<file path="src/rtl/downscale_if.sv">
// Bus bundle between downscale_ctrl and its environment: source frame reads,
// bilinear_interp launch/result handshake and destination writes.
//  master : the sequencer (drives strobes, addresses, neighbours, weights)
//  slave  : memories/interpolator side (drives read data and interp result)
interface downscale_if #(
  parameter int ADDR_W = 20
);
  logic              o_rd_en;
  logic [ADDR_W-1:0] o_rd_addr;
  logic [7:0]        i_rd_data;
  logic              o_interp_start;
  logic [7:0]        o_p1;
  logic [7:0]        o_p2;
  logic [7:0]        o_p3;
  logic [7:0]        o_p4;
  logic [15:0]       o_wx;
  logic [15:0]       o_wy;
  logic              i_interp_valid;
  logic [7:0]        i_interp_pixel;
  logic              o_wr_en;
  logic [ADDR_W-1:0] o_wr_addr;
  logic [7:0]        o_wr_data;

  modport master (
    output o_rd_en, o_rd_addr, o_interp_start, o_p1, o_p2, o_p3, o_p4,
           o_wx, o_wy, o_wr_en, o_wr_addr, o_wr_data,
    input  i_rd_data, i_interp_valid, i_interp_pixel
  );

  modport slave (
    input  o_rd_en, o_rd_addr, o_interp_start, o_p1, o_p2, o_p3, o_p4,
           o_wx, o_wy, o_wr_en, o_wr_addr, o_wr_data,
    output i_rd_data, i_interp_valid, i_interp_pixel
  );
endinterface

</file>
<file path="src/rtl/downscale_ctrl.sv">
// Downscale sequencer: walks destination pixels in raster order, derives Q8.8
// source coordinates, fetches the 4 neighbours, launches bilinear_interp and
// writes its result to destination memory. One pixel in flight at a time.
//  clk, rst_n          : clock, async active-low reset
//  i_start             : frame start pulse (ignored unless idle)
//  i_src_w/h, i_dst_w/h: frame dimensions, latched at start
//  i_scale_x/y         : Q8.8 source step per destination pixel
//  i_dst_base          : destination base address
//  o_busy, o_done      : frame in progress / 1-cycle completion pulse
//  bus                 : read, interpolator and write signals (downscale_if)
//
// state    | meaning
// ---------+------------------------------------------------------------
// S_IDLE   | waiting for i_start; latches config
// S_FETCH  | 4 read cycles (p1..p4) plus 1 cycle to capture p4
// S_LAUNCH | 1-cycle o_interp_start, neighbours/weights already stable
// S_WAIT   | wait for i_interp_valid, latch pixel
// S_WRITE  | 1-cycle destination write, then advance or finish
// S_FIN    | 1-cycle o_done
module downscale_ctrl #(
  parameter int DIM_W  = 10,
  parameter int ADDR_W = 20
) (
  input  logic              clk,
  input  logic              rst_n,
  input  logic              i_start,
  input  logic [DIM_W-1:0]  i_src_w,
  input  logic [DIM_W-1:0]  i_src_h,
  input  logic [DIM_W-1:0]  i_dst_w,
  input  logic [DIM_W-1:0]  i_dst_h,
  input  logic [15:0]       i_scale_x,
  input  logic [15:0]       i_scale_y,
  input  logic [ADDR_W-1:0] i_dst_base,
  output logic              o_busy,
  output logic              o_done,
  downscale_if.master       bus
);
  localparam int ACC_W = DIM_W + 8;

  typedef enum logic [2:0] {
    S_IDLE, S_FETCH, S_LAUNCH, S_WAIT, S_WRITE, S_FIN
  } state_t;

  state_t            state_q, state_d;
  logic [2:0]        fetch_cnt_q, fetch_cnt_d;
  logic [DIM_W-1:0]  src_w_q, src_w_d, src_h_q, src_h_d;
  logic [DIM_W-1:0]  dst_w_q, dst_w_d, dst_h_q, dst_h_d;
  logic [15:0]       scale_x_q, scale_x_d, scale_y_q, scale_y_d;
  logic [ADDR_W-1:0] dst_base_q, dst_base_d;
  logic [ACC_W-1:0]  ax_q, ax_d, ay_q, ay_d;
  logic [DIM_W-1:0]  dx_q, dx_d, dy_q, dy_d;
  logic [ADDR_W-1:0] wr_ofs_q, wr_ofs_d;
  logic [7:0]        p1_q, p1_d, p2_q, p2_d, p3_q, p3_d, p4_q, p4_d;
  logic [7:0]        pix_q, pix_d;

  // Neighbour coordinates, clamped into the source frame.
  logic [DIM_W-1:0]  src_w_m1, src_h_m1, x_int, y_int, x0, x1, y0, y1;
  logic [ADDR_W-1:0] row0, row1, rd_addr;

  assign src_w_m1 = src_w_q - DIM_W'(1);
  assign src_h_m1 = src_h_q - DIM_W'(1);
  assign x_int    = ax_q[ACC_W-1:8];
  assign y_int    = ay_q[ACC_W-1:8];
  assign x0       = (x_int > src_w_m1) ? src_w_m1 : x_int;
  assign y0       = (y_int > src_h_m1) ? src_h_m1 : y_int;
  assign x1       = (x0 < src_w_m1) ? x0 + DIM_W'(1) : x0;
  assign y1       = (y0 < src_h_m1) ? y0 + DIM_W'(1) : y0;
  assign row0     = ADDR_W'(y0) * ADDR_W'(src_w_q);
  assign row1     = ADDR_W'(y1) * ADDR_W'(src_w_q);

  // Fetch counter runs 4 -> 0; read order p1,p2,p3,p4.
  always_comb begin
    rd_addr = '0;
    case (fetch_cnt_q)
      3'd4:    rd_addr = row0 + ADDR_W'(x0);
      3'd3:    rd_addr = row0 + ADDR_W'(x1);
      3'd2:    rd_addr = row1 + ADDR_W'(x0);
      3'd1:    rd_addr = row1 + ADDR_W'(x1);
      default: rd_addr = '0;
    endcase
  end

  always_comb begin
    state_d     = state_q;
    fetch_cnt_d = fetch_cnt_q;
    src_w_d     = src_w_q;
    src_h_d     = src_h_q;
    dst_w_d     = dst_w_q;
    dst_h_d     = dst_h_q;
    scale_x_d   = scale_x_q;
    scale_y_d   = scale_y_q;
    dst_base_d  = dst_base_q;
    ax_d        = ax_q;
    ay_d        = ay_q;
    dx_d        = dx_q;
    dy_d        = dy_q;
    wr_ofs_d    = wr_ofs_q;
    p1_d        = p1_q;
    p2_d        = p2_q;
    p3_d        = p3_q;
    p4_d        = p4_q;
    pix_d       = pix_q;
    case (state_q)
      S_IDLE: begin
        if (i_start) begin
          src_w_d     = i_src_w;
          src_h_d     = i_src_h;
          dst_w_d     = i_dst_w;
          dst_h_d     = i_dst_h;
          scale_x_d   = i_scale_x;
          scale_y_d   = i_scale_y;
          dst_base_d  = i_dst_base;
          ax_d        = '0;
          ay_d        = '0;
          dx_d        = '0;
          dy_d        = '0;
          wr_ofs_d    = '0;
          fetch_cnt_d = 3'd4;
          state_d     = (i_dst_w == '0 || i_dst_h == '0) ? S_FIN : S_FETCH;
        end
      end
      S_FETCH: begin
        // Read data lags the strobe by one cycle.
        case (fetch_cnt_q)
          3'd3:    p1_d = bus.i_rd_data;
          3'd2:    p2_d = bus.i_rd_data;
          3'd1:    p3_d = bus.i_rd_data;
          3'd0:    p4_d = bus.i_rd_data;
          default: ;
        endcase
        if (fetch_cnt_q == 3'd0) state_d = S_LAUNCH;
        else                     fetch_cnt_d = fetch_cnt_q - 3'd1;
      end
      S_LAUNCH: state_d = S_WAIT;
      S_WAIT: begin
        if (bus.i_interp_valid) begin
          pix_d   = bus.i_interp_pixel;
          state_d = S_WRITE;
        end
      end
      S_WRITE: begin
        if (dx_q == dst_w_q - DIM_W'(1)) begin
          if (dy_q == dst_h_q - DIM_W'(1)) begin
            state_d = S_FIN;
          end else begin
            dx_d  = '0;
            ax_d  = '0;
            dy_d  = dy_q + DIM_W'(1);
            ay_d  = ay_q + ACC_W'(scale_y_q);
          end
        end else begin
          dx_d = dx_q + DIM_W'(1);
          ax_d = ax_q + ACC_W'(scale_x_q);
        end
        if (state_d != S_FIN) begin
          wr_ofs_d    = wr_ofs_q + ADDR_W'(1);
          fetch_cnt_d = 3'd4;
          state_d     = S_FETCH;
        end
      end
      S_FIN:   state_d = S_IDLE;
      default: state_d = S_IDLE;
    endcase
  end

  always_ff @(posedge clk or negedge rst_n) begin
    if (!rst_n) begin
      state_q     <= S_IDLE;
      fetch_cnt_q <= '0;
      src_w_q     <= '0;
      src_h_q     <= '0;
      dst_w_q     <= '0;
      dst_h_q     <= '0;
      scale_x_q   <= '0;
      scale_y_q   <= '0;
      dst_base_q  <= '0;
      ax_q        <= '0;
      ay_q        <= '0;
      dx_q        <= '0;
      dy_q        <= '0;
      wr_ofs_q    <= '0;
      p1_q        <= '0;
      p2_q        <= '0;
      p3_q        <= '0;
      p4_q        <= '0;
      pix_q       <= '0;
    end else begin
      state_q     <= state_d;
      fetch_cnt_q <= fetch_cnt_d;
      src_w_q     <= src_w_d;
      src_h_q     <= src_h_d;
      dst_w_q     <= dst_w_d;
      dst_h_q     <= dst_h_d;
      scale_x_q   <= scale_x_d;
      scale_y_q   <= scale_y_d;
      dst_base_q  <= dst_base_d;
      ax_q        <= ax_d;
      ay_q        <= ay_d;
      dx_q        <= dx_d;
      dy_q        <= dy_d;
      wr_ofs_q    <= wr_ofs_d;
      p1_q        <= p1_d;
      p2_q        <= p2_d;
      p3_q        <= p3_d;
      p4_q        <= p4_d;
      pix_q       <= pix_d;
    end
  end

  assign bus.o_rd_en        = (state_q == S_FETCH) && (fetch_cnt_q != 3'd0);
  assign bus.o_rd_addr      = bus.o_rd_en ? rd_addr : '0;
  assign bus.o_interp_start = (state_q == S_LAUNCH);
  assign bus.o_p1           = p1_q;
  assign bus.o_p2           = p2_q;
  assign bus.o_p3           = p3_q;
  assign bus.o_p4           = p4_q;
  assign bus.o_wx           = {8'h00, ax_q[7:0]};
  assign bus.o_wy           = {8'h00, ay_q[7:0]};
  assign bus.o_wr_en        = (state_q == S_WRITE);
  assign bus.o_wr_addr      = bus.o_wr_en ? dst_base_q + wr_ofs_q : '0;
  assign bus.o_wr_data      = bus.o_wr_en ? pix_q : '0;
  assign o_busy             = (state_q == S_FETCH) || (state_q == S_LAUNCH) ||
                              (state_q == S_WAIT)  || (state_q == S_WRITE);
  assign o_done             = (state_q == S_FIN);
endmodule
</file>
<file path="src/flat_wrapper.sv">
// flat-port wrapper written by rule: the top's interface ports become plain ports
module downscale_ctrl_flat 
#(
  parameter int DIM_W  = 10,
  parameter int ADDR_W = 20
)
  (clk, rst_n, i_start, i_src_w, i_src_h, i_dst_w, i_dst_h, i_scale_x, i_scale_y, i_dst_base, o_busy, o_done, bus_o_rd_en, bus_o_rd_addr, bus_o_interp_start, bus_o_p1, bus_o_p2, bus_o_p3, bus_o_p4, bus_o_wx, bus_o_wy, bus_o_wr_en, bus_o_wr_addr, bus_o_wr_data, bus_i_rd_data, bus_i_interp_valid, bus_i_interp_pixel);
  downscale_if #(.ADDR_W(ADDR_W)) bus_i ();
  input  logic clk;
  input  logic rst_n;
  input  logic i_start;
  input  logic [DIM_W-1:0] i_src_w;
  input  logic [DIM_W-1:0] i_src_h;
  input  logic [DIM_W-1:0] i_dst_w;
  input  logic [DIM_W-1:0] i_dst_h;
  input  logic [15:0] i_scale_x;
  input  logic [15:0] i_scale_y;
  input  logic [ADDR_W-1:0] i_dst_base;
  output logic o_busy;
  output logic o_done;
  output wire logic [$bits(bus_i.o_rd_en)-1:0] bus_o_rd_en;
  output wire logic [$bits(bus_i.o_rd_addr)-1:0] bus_o_rd_addr;
  output wire logic [$bits(bus_i.o_interp_start)-1:0] bus_o_interp_start;
  output wire logic [$bits(bus_i.o_p1)-1:0] bus_o_p1;
  output wire logic [$bits(bus_i.o_p2)-1:0] bus_o_p2;
  output wire logic [$bits(bus_i.o_p3)-1:0] bus_o_p3;
  output wire logic [$bits(bus_i.o_p4)-1:0] bus_o_p4;
  output wire logic [$bits(bus_i.o_wx)-1:0] bus_o_wx;
  output wire logic [$bits(bus_i.o_wy)-1:0] bus_o_wy;
  output wire logic [$bits(bus_i.o_wr_en)-1:0] bus_o_wr_en;
  output wire logic [$bits(bus_i.o_wr_addr)-1:0] bus_o_wr_addr;
  output wire logic [$bits(bus_i.o_wr_data)-1:0] bus_o_wr_data;
  input wire logic [$bits(bus_i.i_rd_data)-1:0] bus_i_rd_data;
  input wire logic [$bits(bus_i.i_interp_valid)-1:0] bus_i_interp_valid;
  input wire logic [$bits(bus_i.i_interp_pixel)-1:0] bus_i_interp_pixel;
  assign bus_o_rd_en = bus_i.o_rd_en;
  assign bus_o_rd_addr = bus_i.o_rd_addr;
  assign bus_o_interp_start = bus_i.o_interp_start;
  assign bus_o_p1 = bus_i.o_p1;
  assign bus_o_p2 = bus_i.o_p2;
  assign bus_o_p3 = bus_i.o_p3;
  assign bus_o_p4 = bus_i.o_p4;
  assign bus_o_wx = bus_i.o_wx;
  assign bus_o_wy = bus_i.o_wy;
  assign bus_o_wr_en = bus_i.o_wr_en;
  assign bus_o_wr_addr = bus_i.o_wr_addr;
  assign bus_o_wr_data = bus_i.o_wr_data;
  assign bus_i.i_rd_data = bus_i_rd_data;
  assign bus_i.i_interp_valid = bus_i_interp_valid;
  assign bus_i.i_interp_pixel = bus_i_interp_pixel;
  downscale_ctrl #(.DIM_W(DIM_W), .ADDR_W(ADDR_W)) u_core (.clk(clk), .rst_n(rst_n), .i_start(i_start), .i_src_w(i_src_w), .i_src_h(i_src_h), .i_dst_w(i_dst_w), .i_dst_h(i_dst_h), .i_scale_x(i_scale_x), .i_scale_y(i_scale_y), .i_dst_base(i_dst_base), .o_busy(o_busy), .o_done(o_done), .bus(bus_i));
endmodule
</file>
<file path="config.mk">
export PLATFORM = ihp-sg13g2
export DESIGN_NAME = downscale_ctrl_flat
export DESIGN_NICKNAME = d
export VERILOG_FILES = /design/src/rtl/downscale_if.sv /design/src/rtl/downscale_ctrl.sv /design/src/flat_wrapper.sv
export SDC_FILE = /design/constraint.sdc
export NUM_CORES = 1
export LEC_CHECK = 0
export ABC_AREA = 1
export BUFFER_PORTS_ARGS = -buffer_cell sg13g2_buf_2
export CORE_MARGIN = 30
export CORE_UTILIZATION = 55
export DETAILED_ROUTE_END_ITERATION = 10
export MAX_ROUTING_LAYER = Metal4
export PLACE_DENSITY = 0.78
export SYNTH_ARGS = -nofsm -noshare
export SYNTH_HDL_FRONTEND = slang
export SYNTH_SLANG_ARGS = --single-unit
</file>
<file path="constraint.sdc">
create_clock -name clk -period 5.23 [get_ports clk]
set_input_delay 0.523 -clock clk [delete_from_list [all_inputs] [get_ports clk]]
set_output_delay 0.523 -clock clk [all_outputs]
set_load 0.005 [all_outputs]
</file>
==> results of run 1 <==
flip-flops by register name, indices dropped and copies added, names as in the netlist:
signal / count
u_core.ax_q: 18
u_core.ay_q: 18
u_core.bus.o_p1: 8
u_core.bus.o_p2: 8
u_core.bus.o_p3: 8
u_core.bus.o_p4: 8
u_core.dst_base_q: 20
u_core.dst_h_q: 10
u_core.dst_w_q: 10
u_core.dx_q: 10
u_core.dy_q: 10
u_core.fetch_cnt_q: 3
u_core.pix_q: 8
u_core.scale_x_q: 16
u_core.scale_y_q: 16
u_core.src_h_q: 10
u_core.src_w_q: 10
u_core.state_q: 3
u_core.wr_ofs_q: 20
area by class of cell:
| cell class | count | area share |
|---|---|---|
| multi-input cells | 2563 | 0.549 |
| flip-flops and latches | 214 | 0.230 |
| repair buffers | 760 | 0.138 |
| inverters | 402 | 0.0492 |
| clock buffers | 33 | 0.0305 |
| tie cells | 16 | 0.00255 |
| clock inverters | 1 | 0.000160 |
cell usage in the layout (no fill, tap or decap), types with 10 or more instances in the layout:
master           instances
sg13g2_nand2_1         510
sg13g2_buf_1           487
sg13g2_inv_1           379
sg13g2_nor2_1          338
sg13g2_nand3_1         264
sg13g2_buf_2           249
sg13g2_o21ai_1         222
sg13g2_dfrbpq_1        213
sg13g2_a21oi_1         189
sg13g2_xnor2_1         181
sg13g2_xor2_1          159
sg13g2_nand2_2         148
sg13g2_nand2b_1         95
sg13g2_nor2b_1          90
sg13g2_nor2_2           56
sg13g2_nor3_1           55
sg13g2_mux2_1           54
sg13g2_and2_1           37
sg13g2_a21o_1           33
sg13g2_a21oi_2          29
sg13g2_buf_16           28
sg13g2_inv_2            22
sg13g2_a22oi_1          20
sg13g2_buf_8            19
sg13g2_nand3b_1         18
sg13g2_nand4_1          17
sg13g2_tielo            16
sg13g2_nor2b_2          11
sg13g2_or2_1            11
sg13g2_buf_4            10
critical path, delay by kind of cell (launching register included):
kind	cells	cell delay, ns
AO/OA/AOI/OAI	3	0.32
XOR/XNOR	8	1.33
buffers and inverters	9	0.82
flip-flops	1	0.18
AND/OR/NAND/NOR	28	2.44
cells by family after synthesis:
group | after synthesis | share of synthesized area
AO/OA/AOI/OAI | 495 | 0.120
other | 1 | 0.000185
buffers and inverters | 601 | 0.104
multiplexers | 54 | 0.0250
AND/OR/NAND/NOR | 1674 | 0.357
flip-flops | 214 | 0.268
XOR/XNOR | 340 | 0.126
power groups by stage:
stage               clock network, mW  registers, mW  logic, mW
CTS                              1.32           3.33       5.15
finish                           1.32           3.33       5.45
global placement                    0           3.33       4.71
global route                     1.38           3.38       6.01
floorplan                           0           3.23       3.67
detailed placement                  0           3.35       4.81
how the worst min path moves through the flow:
stage	startpoint	endpoint	slack, ns	depth (start not counted)
after floorplan	u_core.bus.o_p1[0]	u_core.bus.o_p1[0]	0.28	2
after global placement	u_core.bus.o_p1[3]	u_core.bus.o_p1[3]	0.28	2
after detailed placement	u_core.bus.o_p3[3]	u_core.bus.o_p3[3]	0.28	2
after CTS	u_core.bus.o_p3[3]	u_core.bus.o_p3[3]	0.29	2
after global routing	u_core.bus.o_p3[2]	u_core.bus.o_p3[2]	0.30	2
final	u_core.bus.o_p3[3]	u_core.bus.o_p3[3]	0.29	2
cells in the mapped netlist:
cell and instances:
sg13g2_a21o_1 33, sg13g2_nand4_1 17, sg13g2_buf_8 12, sg13g2_or2_1 11, sg13g2_buf_1 148, sg13g2_and2_1 37
sg13g2_and3_1 6, sg13g2_nand3_1 264, sg13g2_a22oi_1 20, sg13g2_nor2_2 24, sg13g2_buf_2 17, sg13g2_nand2_2 107
sg13g2_xor2_1 159, sg13g2_nand2b_2 4, sg13g2_nor3_1 55, sg13g2_nor3_2 6, sg13g2_o21ai_1 222, sg13g2_nand3b_1 18
sg13g2_tielo 1, sg13g2_dfrbpq_1 214, sg13g2_mux2_1 54, sg13g2_nor2b_2 5, sg13g2_a21oi_1 209, sg13g2_inv_4 1
sg13g2_xnor2_1 181, sg13g2_nand2_1 551, sg13g2_nor4_1 6, sg13g2_nor2b_1 96, sg13g2_a221oi_1 2, sg13g2_nand2b_1 97
sg13g2_inv_1 386, sg13g2_inv_2 15, sg13g2_a21oi_2 9, sg13g2_buf_4 22, sg13g2_nor2_1 370
stage by stage:
step	cell area (µm²)	TNS, ns	power [mW]	hold slack, ns	util
final	45500	-6.28	10.1	0.287	0.645
after global routing	45500	-12.74	10.8	0.298	0.645
after CTS	44600	-3.15	9.81	0.289	0.633
after detailed placement	41600	-0.864	8.15	0.280	0.590
after global placement	41600	-0.240	8.04	0.277	0.590
after floorplan	39200	0	6.90	0.276	-
timing repair:
action | CTS | global route
pin swaps | 113 | 140
setup endpoints to repair | 12 | 15
setup buffers | 172 | 86
resized for setup | 89 | 66
layer usage:
layer / track usage / up-vias / wire length [µm]
Metal1: - / 12000 / -
Metal3: 0.152 / 774 / 35600
Metal5: - / - / 0
Metal2: 0.268 / 10100 / 48100
Metal4: 0.00653 / 0 / 5620
==> results.md, run 1 <==
### Global route
* pin count of the biggest net entering global routing: 9
* gr usage total: 0.143
* wire length of the first global-routing pass: 135,000 µm
* initial antenna violation count: 0
* number of global-route vias before repair: 21,200
* residual overflow from global routing: 0

### Place
* Port-buffer cells: 212
* dpl cells: 3,704
* worst slack after detailed placement: -0.201 ns
* Final GP Congestion: 0.660
* post-DP HPWL: 70,700 µm

### CTS
* clock tree from TritonCTS: done
* maximum buffer depth of the clock tree: 3
* Clock Pin Slew Worst Setup and Hold Paths: 0.03 ns
* Post-CTS Hold Fix Bufs: 0
* TritonCTS sink count: 214
* Root Driver: sg13g2_buf_8
* clock latency on the worst-skew pair: 0.31 ns
* level count of the clock H-tree: 2
* cts bufs inserted: 32

### Yosys
* mean instance size in the synthesized netlist: 11.6 µm²
* most area-hungry cell type in the Yosys netlist: sg13g2_dfrbpq_1
* portion of the post-synthesis area used by sequential elements: 0.268
* post-synth cell types: 35
* largest cells by area after synthesis: sg13g2_dfrbpq_1 (27%), sg13g2_nand2_1 (10%), sg13g2_nor2_1 (6.9%), sg13g2_xnor2_1 (6.7%), sg13g2_nand3_1 (6.1%)
* Yosys warning total: 1
* Synth Register Bits: 214
* synthesized cell area: 39,100 µm²
* Syn Inst Count: 3,379
* Synth top area share: 0.268

### Worst setup path
* startpoint of the worst register-to-register path: u_core.dst_w_q[0]
* critical path endpoint category: primary output
* Top cell by count, worst path: sg13g2_nand2_2
* largest fanout of any net on the critical path: 4
* Crit path required time: 4.71 ns
* endpoint of the most critical register-to-register path: u_core.dy_q[9]
* kind of critical path: reg -> out
* R2R setup slack: 1.91 ns
* length in cells of the worst reg-to-reg path: 30
* Critical Path Max Stage Delay: 0.20 ns
* critical path startpoint category: register
* arrival time reported for the critical path endpoint: 5.41 ns
* source of the critical timing path: u_core.src_h_q[0]
* Critical Path Slowest Stage Cell: sg13g2_xor2_1
* endpoint of the most critical setup path: bus_o_rd_addr[18]

### Power and ir drop
* cell-internal power: 6.16 mW
* IR drop worst, VDD: 12.6 mV
* leakage power: 1790 nW
* Sw Ratio: 0.390
* share of total power in the clock network: 0.130
* switching component of the power: 3.94 mW
* power per unit of standard cell area: 222 nW/µm²
* part of the power in registers: 0.330
* portion of total power attributed to combinational logic: 0.540

### Final layout
* number of nets in the layout: 4,101
* count of filler cells inserted in the layout: 3,826
* area occupied by registers: 10,500 µm²
* Antenna Diode Count: 0
* post-route non-filler standard cell count: 3,989
* share of layout cells above drive strength 1: 0.147
* multi-input combinational cell area: 25,000 µm²
* Area Overhead vs Synth: 16.3%

### Detailed routing
* total number of vias: 22,900
* residual antenna-violating net count after detailed routing: 0
* post-DR wirelength/cell: 22.4 µm
* DRC Markers: 0
* Total Wirelength: 89,400 µm
* number of iterations in the first detailed-routing pass: 5
* starting DRC count in detailed routing: 1,169
* via-per-instance ratio: 5.74

### Floorplanning
* area of the die: 107,000 µm²
* number of top-level pins: 229
* width of the die: 327 µm
* number of well taps: 0
* Starting Density: 0.555
* Core ar.: 70,500 µm²
* chip height: 327 µm
* cell row count: 70

### Timing
* time the final worst path needs with I/O delays and setup: 5.93 ns
* pins over their fanout limit: 0
* setup violation total in the final timing report: 12
* pin slew with the least headroom to its limit: 0.512 ns
* maximum achievable frequency: 169 MHz
* fin worst setup slack: -0.704 ns
* setup repair after global routing missed its margin: true
* max-slew violations: 0
* Slew Limit Headroom: 0.796
* Max Clock Skew: 0.00860 ns
* number of hold violations in the final report: 0
* final clock period utilization by the worst path: 1.13

### Min path
* worst hold path class: reg -> reg

### Outcome
* run status: finished, violations left
* failing checks: setup timing

### Flow run
* Max Cap Violations: 0

Power figures use the tool's default switching activity.
==> run 2, diff against run 1 <==
- CAP_MARGIN: default -> 20
- SKIP_CTS_REPAIR_TIMING: default -> 1
==> run 2 against run 1 <==
Effect of this change:
- the run still ends with setup timing unresolved
- maximum frequency increased by 2.3%
- clock skew is 0.00054 ns higher
- final cell count down 4.3%
- non-clock buffer count is 171 lower
- first-iteration DRC count is 7.8% lower
- sequential share of layout area increased by 0.81 points
- combinational power decreased by 7.0%
- highest routed layer unchanged
==> results.md, run 2 (synthesized netlist as in run 1, its figures left out) <==
### Final layout
* most frequent cells in the layout: sg13g2_nand2_1 (516), sg13g2_inv_1 (382), sg13g2_nor2_1 (354)
* most common cell after layout, fill and taps aside: sg13g2_nand2_1
* share of layout cells above drive strength 1: 0.139
* count of filler cells inserted in the layout: 3,956
* area occupied by registers: 10,500 µm²
* final design utilization: 0.623
* number of nets in the layout: 3,930
* largest registers: u_core.dst_base_q: 20 flops, u_core.wr_ofs_q: 20 flops
* Area Overhead vs Synth: 12.3%
* multi-input combinational cell area: 24,800 µm²
* Antenna Diode Count: 0

### Timing
* setup repair after global routing missed its margin: true
* fin worst setup slack: -0.568 ns
* max-slew violations: 0
* pin slew with the least headroom to its limit: 0.515 ns
* pins over their fanout limit: 0
* Slew Limit Headroom: 0.794
* Max Clock Skew: 0.00914 ns
* maximum achievable frequency: 172 MHz
* number of hold violations in the final report: 0
* time the final worst path needs with I/O delays and setup: 5.80 ns
* final clock period utilization by the worst path: 1.11
* setup violation total in the final timing report: 11

### Floorplanning
* chip height: 327 µm
* number of top-level pins: 229
* area of the die: 107,000 µm²
* width of the die: 327 µm
* Starting Density: 0.555
* number of well taps: 0
* cell row count: 70
* Core ar.: 70,500 µm²

### Detailed routing
* Total Wirelength: 85,200 µm
* number of iterations in the first detailed-routing pass: 5
* residual antenna-violating net count after detailed routing: 0
* DRC Markers: 0
* post-DR wirelength/cell: 22.3 µm
* total number of vias: 22,000
* starting DRC count in detailed routing: 1,078
* via-per-instance ratio: 5.75

### Power and ir drop
* power per unit of standard cell area: 221 nW/µm²
* Sw Ratio: 0.388
* total power draw: 9.72 mW
* switching component of the power: 3.77 mW
* leakage power: 1860 nW
* share of total power in the clock network: 0.135
* part of the power in registers: 0.343
* cell-internal power: 5.95 mW
* IR drop worst, VDD: 12.6 mV
* portion of total power attributed to combinational logic: 0.522

### Outcome
* failing checks: setup timing
* run status: finished, violations left

### Min path
* worst hold path class: reg -> reg
* number of cells traversed by the worst hold path: 2
* end point of the most critical hold path: u_core.bus.o_p3[3]
* min-delay src: u_core.bus.o_p3[3]

### Worst setup path
* arrival time reported for the critical path endpoint: 5.27 ns
* Top cell by count, worst path: sg13g2_nand2_2
* startpoint of the worst register-to-register path: u_core.dst_w_q[0]
* largest fanout of any net on the critical path: 6
* critical path startpoint category: register
* endpoint of the most critical register-to-register path: u_core.dy_q[9]
* largest delay contributor family on the critical path: simple AND/OR/NAND/NOR gates
* kind of critical path: reg -> out
* R2R setup slack: 1.92 ns
* length in cells of the worst reg-to-reg path: 30
* Crit path required time: 4.71 ns
* Critical Path Slowest Stage Cell: sg13g2_xor2_1
* Critical Path Max Stage Delay: 0.20 ns
* critical path endpoint category: primary output
* buffer and inverter count on the worst path: 8

### CTS
* clock tree from TritonCTS: done
* cts bufs inserted: 32
* maximum buffer depth of the clock tree: 3
* clock latency on the worst-skew pair: 0.31 ns
* TritonCTS sink count: 214
* level count of the clock H-tree: 2
* Root Driver: sg13g2_buf_8
* Clock Pin Slew Worst Setup and Hold Paths: 0.03 ns

### Place
* worst slack after detailed placement: -0.201 ns
* post-DP HPWL: 70,700 µm
* Port-buffer cells: 212
* Final GP Congestion: 0.660

### Flow run
* Max Cap Violations: 0

### Global route
* gr usage total: 0.137
* number of global-route vias before repair: 20,400
* wire length of the first global-routing pass: 129,000 µm
* initial antenna violation count: 0
* pin count of the biggest net entering global routing: 9
* residual overflow from global routing: 0

[run 2: cell type report]
type / count / share of cell area
clock inverter: 1 / 0.000165
sequential: 214 / 0.239
tie: 16 / 0.00264
multi-input combinational: 2563 / 0.565
timing repair buffer: 589 / 0.111
inverter: 402 / 0.0507
clock buffer: 33 / 0.0316
[run 2: worst max-delay path by stage]
stage	startpoint	end	cells past startpoint
after CTS	u_core.src_h_q[0]	bus_o_rd_addr[18]	43
after detailed placement	u_core.src_h_q[0]	bus_o_rd_addr[18]	43
final	u_core.src_h_q[1]	bus_o_rd_addr[18]	52
after global placement	u_core.src_h_q[0]	bus_o_rd_addr[19]	44
after global routing	u_core.src_h_q[1]	bus_o_rd_addr[18]	50
after floorplan	u_core.src_h_q[0]	bus_o_rd_addr[19]	56
[run 2: worst register-to-register path, delay by kind of cell (launching register included)]
family | cells | stage delay (ns)
simple gates | 20 | 2.12
buf+inv | 8 | 0.63
flops | 1 | 0.20
mux | 1 | 0.15
compound gates | 1 | 0.07
[run 2: routing by layer]
metal   routed length [µm]  global-route usage  vias up
Metal5                   0                   -        -
Metal4                4400             0.00360        0
Metal3               35000               0.149      597
Metal2               45800               0.254     9689
Metal1                   -                   -    11700
[run 2: power by group through the flow]
| stage | registers (mW) | clock network [mW] | logic (mW) |
|---|---|---|---|
| 6_report | 3.33 | 1.32 | 5.07 |
| 5_1_grt | 3.38 | 1.38 | 5.62 |
| 4_1_cts | 3.33 | 1.32 | 4.83 |
| 3_5_place_dp | 3.35 | 0 | 4.81 |
| 3_3_place_gp | 3.33 | 0 | 4.71 |
| 2_1_floorplan | 3.23 | 0 | 3.67 |
[run 2: through the flow]
step           instance area, µm²  setup TNS (ns)  cells  hold slack (ns)
3_5_place_dp                41600          -0.864   3704            0.280
2_1_floorplan               39200               0   3394            0.276
3_3_place_gp                41600          -0.240   3704            0.277
6_report                    43900           -4.29   3818            0.286
5_1_grt                     43900          -10.79   3818            0.298
4_1_cts                     43000           -4.36   3738            0.289
==> run 3, diff against run 2 <==
- CORE_ASPECT_RATIO: default -> 1.5
- SKIP_LAST_GASP: default -> 1
==> run 3 against run 2 <==
Effect of this change:
- the run still ends with setup timing unresolved
- core utilization grew 2.1 points
- largest cell class unchanged
- critical endpoint is now bus_o_rd_addr[19]
- critical path type unchanged
- global-route usage increased by 0.32 points
- die area up 0.62%
- maximum frequency is 1.1% lower
==> results.md, run 3 (synthesized netlist as in run 1, its figures left out) <==
### Power and ir drop
* cell-internal power: 6.16 mW
* portion of total power attributed to combinational logic: 0.527
* total power draw: 9.96 mW
* switching component of the power: 3.80 mW
* part of the power in registers: 0.334
* Sw Ratio: 0.382
* share of total power in the clock network: 0.139
* leakage power: 1790 nW
* power per unit of standard cell area: 219 nW/µm²
* IR drop worst, VDD: 6.81 mV

### Detailed routing
* Metal2 Routed Length: 48,800 µm
* via-per-instance ratio: 5.62
* DRC Markers: 0
* number of iterations in the first detailed-routing pass: 8
* total number of vias: 22,500
* Metal4 wirelength from detailed routing: 5950 µm
* residual antenna-violating net count after detailed routing: 0
* Metal3 WL: 32,000 µm
* post-DR wirelength/cell: 21.6 µm
* starting DRC count in detailed routing: 1,332
* Total Wirelength: 86,700 µm

### Global route
* residual overflow from global routing: 0
* initial antenna violation count: 0
* wire length of the first global-routing pass: 131,000 µm
* number of global-route vias before repair: 20,500
* pin count of the biggest net entering global routing: 9
* gr usage total: 0.140

### Flow run
* Max Cap Violations: 0

### Timing
* Post-Route Setup TNS: -5.02 ns
* pin slew with the least headroom to its limit: 0.570 ns
* Max Clock Skew: 0.00552 ns
* Slew Limit Headroom: 0.773
* pins over their fanout limit: 0
* number of hold violations in the final report: 0
* time the final worst path needs with I/O delays and setup: 5.86 ns
* final clock period utilization by the worst path: 1.12
* worst hold slack after final layout: 0.288 ns
* setup violation total in the final timing report: 11
* maximum achievable frequency: 171 MHz
* fin worst setup slack: -0.631 ns
* max-slew violations: 0
* setup repair after global routing missed its margin: true

### CTS
* maximum buffer depth of the clock tree: 3
* Root Driver: sg13g2_buf_16
* level count of the clock H-tree: 2
* clock latency on the worst-skew pair: 0.25 ns
* TritonCTS sink count: 214
* clock tree from TritonCTS: done
* Clock Pin Slew Worst Setup and Hold Paths: 0.02 ns
* cts bufs inserted: 32

### Place
* dpl cells: 3,901
* Final GP Congestion: 0.689
* Port-buffer cells: 212
* post-DP HPWL: 72,100 µm

### Worst setup path
* critical path endpoint category: primary output
* arrival time reported for the critical path endpoint: 5.34 ns
* critical path startpoint category: register
* Top cell by count, worst path: sg13g2_nand2_2
* R2R setup slack: 1.94 ns
* startpoint of the worst register-to-register path: u_core.dst_w_q[0]
* kind of critical path: reg -> out
* length in cells of the worst reg-to-reg path: 30
* Critical Path Max Stage Delay: 0.18 ns
* Critical Path Slowest Stage Cell: sg13g2_dfrbpq_2
* largest fanout of any net on the critical path: 4
* endpoint of the most critical register-to-register path: u_core.dy_q[9]
* Crit path required time: 4.71 ns

### Final layout
* largest registers: u_core.dst_base_q: 20 flops, u_core.wr_ofs_q: 20 flops
* count of filler cells inserted in the layout: 3,896
* share of layout cells above drive strength 1: 0.137
* post-route non-filler standard cell count: 4,007
* area occupied by registers: 10,500 µm²
* most frequent cells in the layout: sg13g2_nand2_1 (518), sg13g2_buf_1 (508), sg13g2_inv_1 (385)
* final design utilization: 0.644
* number of nets in the layout: 4,119
* most common cell after layout, fill and taps aside: sg13g2_nand2_1
* multi-input combinational cell area: 24,900 µm²
* Area Overhead vs Synth: 16.4%
* Antenna Diode Count: 0

### Outcome
* run status: finished, violations left
* failing checks: setup timing

### Floorplanning
* number of top-level pins: 229
* Core ar.: 70,700 µm²
* number of well taps: 0
* chip height: 387 µm
* Starting Density: 0.554
* cell row count: 86
* width of the die: 278 µm
* area of the die: 107,000 µm²

### Min path
* end point of the most critical hold path: u_core.bus.o_p1[1]
* min-delay src: u_core.bus.o_p1[1]
* worst hold path class: reg -> reg
* number of cells traversed by the worst hold path: 2

-- run 3: changes by cell type in the layout (fill, tap and decap cells not counted), sizes merged --
| cell | change |
|---|---|
| buf | +189 |
-- run 3: worst max path at each step --
| stage | startpoint | to | slack (ns) | cells after the start |
|---|---|---|---|---|
| 2_1_floorplan | u_core.src_h_q[0] | bus_o_rd_addr[19] | 0.22 | 56 |
| 3_3_place_gp | u_core.src_h_q[0] | bus_o_rd_addr[19] | -0.07 | 47 |
| 3_5_place_dp | u_core.src_h_q[0] | bus_o_rd_addr[19] | -0.16 | 46 |
| 4_1_cts | u_core.src_h_q[0] | bus_o_rd_addr[19] | -0.47 | 46 |
| 5_1_grt | u_core.src_h_q[0] | bus_o_rd_addr[19] | -1.12 | 57 |
| 6_report | u_core.src_h_q[0] | bus_o_rd_addr[19] | -0.63 | 58 |
-- run 3: cell type report --
cell class,count,share of cell area
Tie cell,16,0.00255
Timing Repair Buffer,778,0.139
Multi-Input combinational cell,2563,0.546
Inverter,402,0.0490
Clock buffer,33,0.0329
Clock inverter,1,0.000159
Sequential cell,214,0.230
-- run 3: metrics by stage --
stage / cell area, µm² / setup slack, ns
3_3_place_gp: 43100 / -0.0692
3_5_place_dp: 43100 / -0.164
2_1_floorplan: 39200 / 0.222
6_report: 45600 / -0.631
4_1_cts: 44600 / -0.469
5_1_grt: 45600 / -1.12
-- run 3: metal layers --
metal	global-route usage	share of wire	vias up
Metal5	-	0	-
Metal4	0.00539	0.069	0
Metal3	0.137	0.37	738
Metal2	0.278	0.56	9708
Metal1	-	-	12100
-- run 3: critical path: cells and delay by family, from the launching register on --
kind / cells / cell delay (ns)
buffers and inverters: 12 / 1.12
flip-flops: 1 / 0.18
AND/OR/NAND/NOR: 43 / 3.42
AO/OA/AOI/OAI: 1 / 0.08
XOR/XNOR: 2 / 0.26
-- run 3: power by group through the flow --
stage	logic (mW)	registers (mW)	clock network (mW)
final	5.25	3.32	1.39
after global routing	5.83	3.37	1.44
after CTS	5.07	3.32	1.39
after detailed placement	5.04	3.33	0
after global placement	4.93	3.32	0
after floorplan	3.67	3.23	0
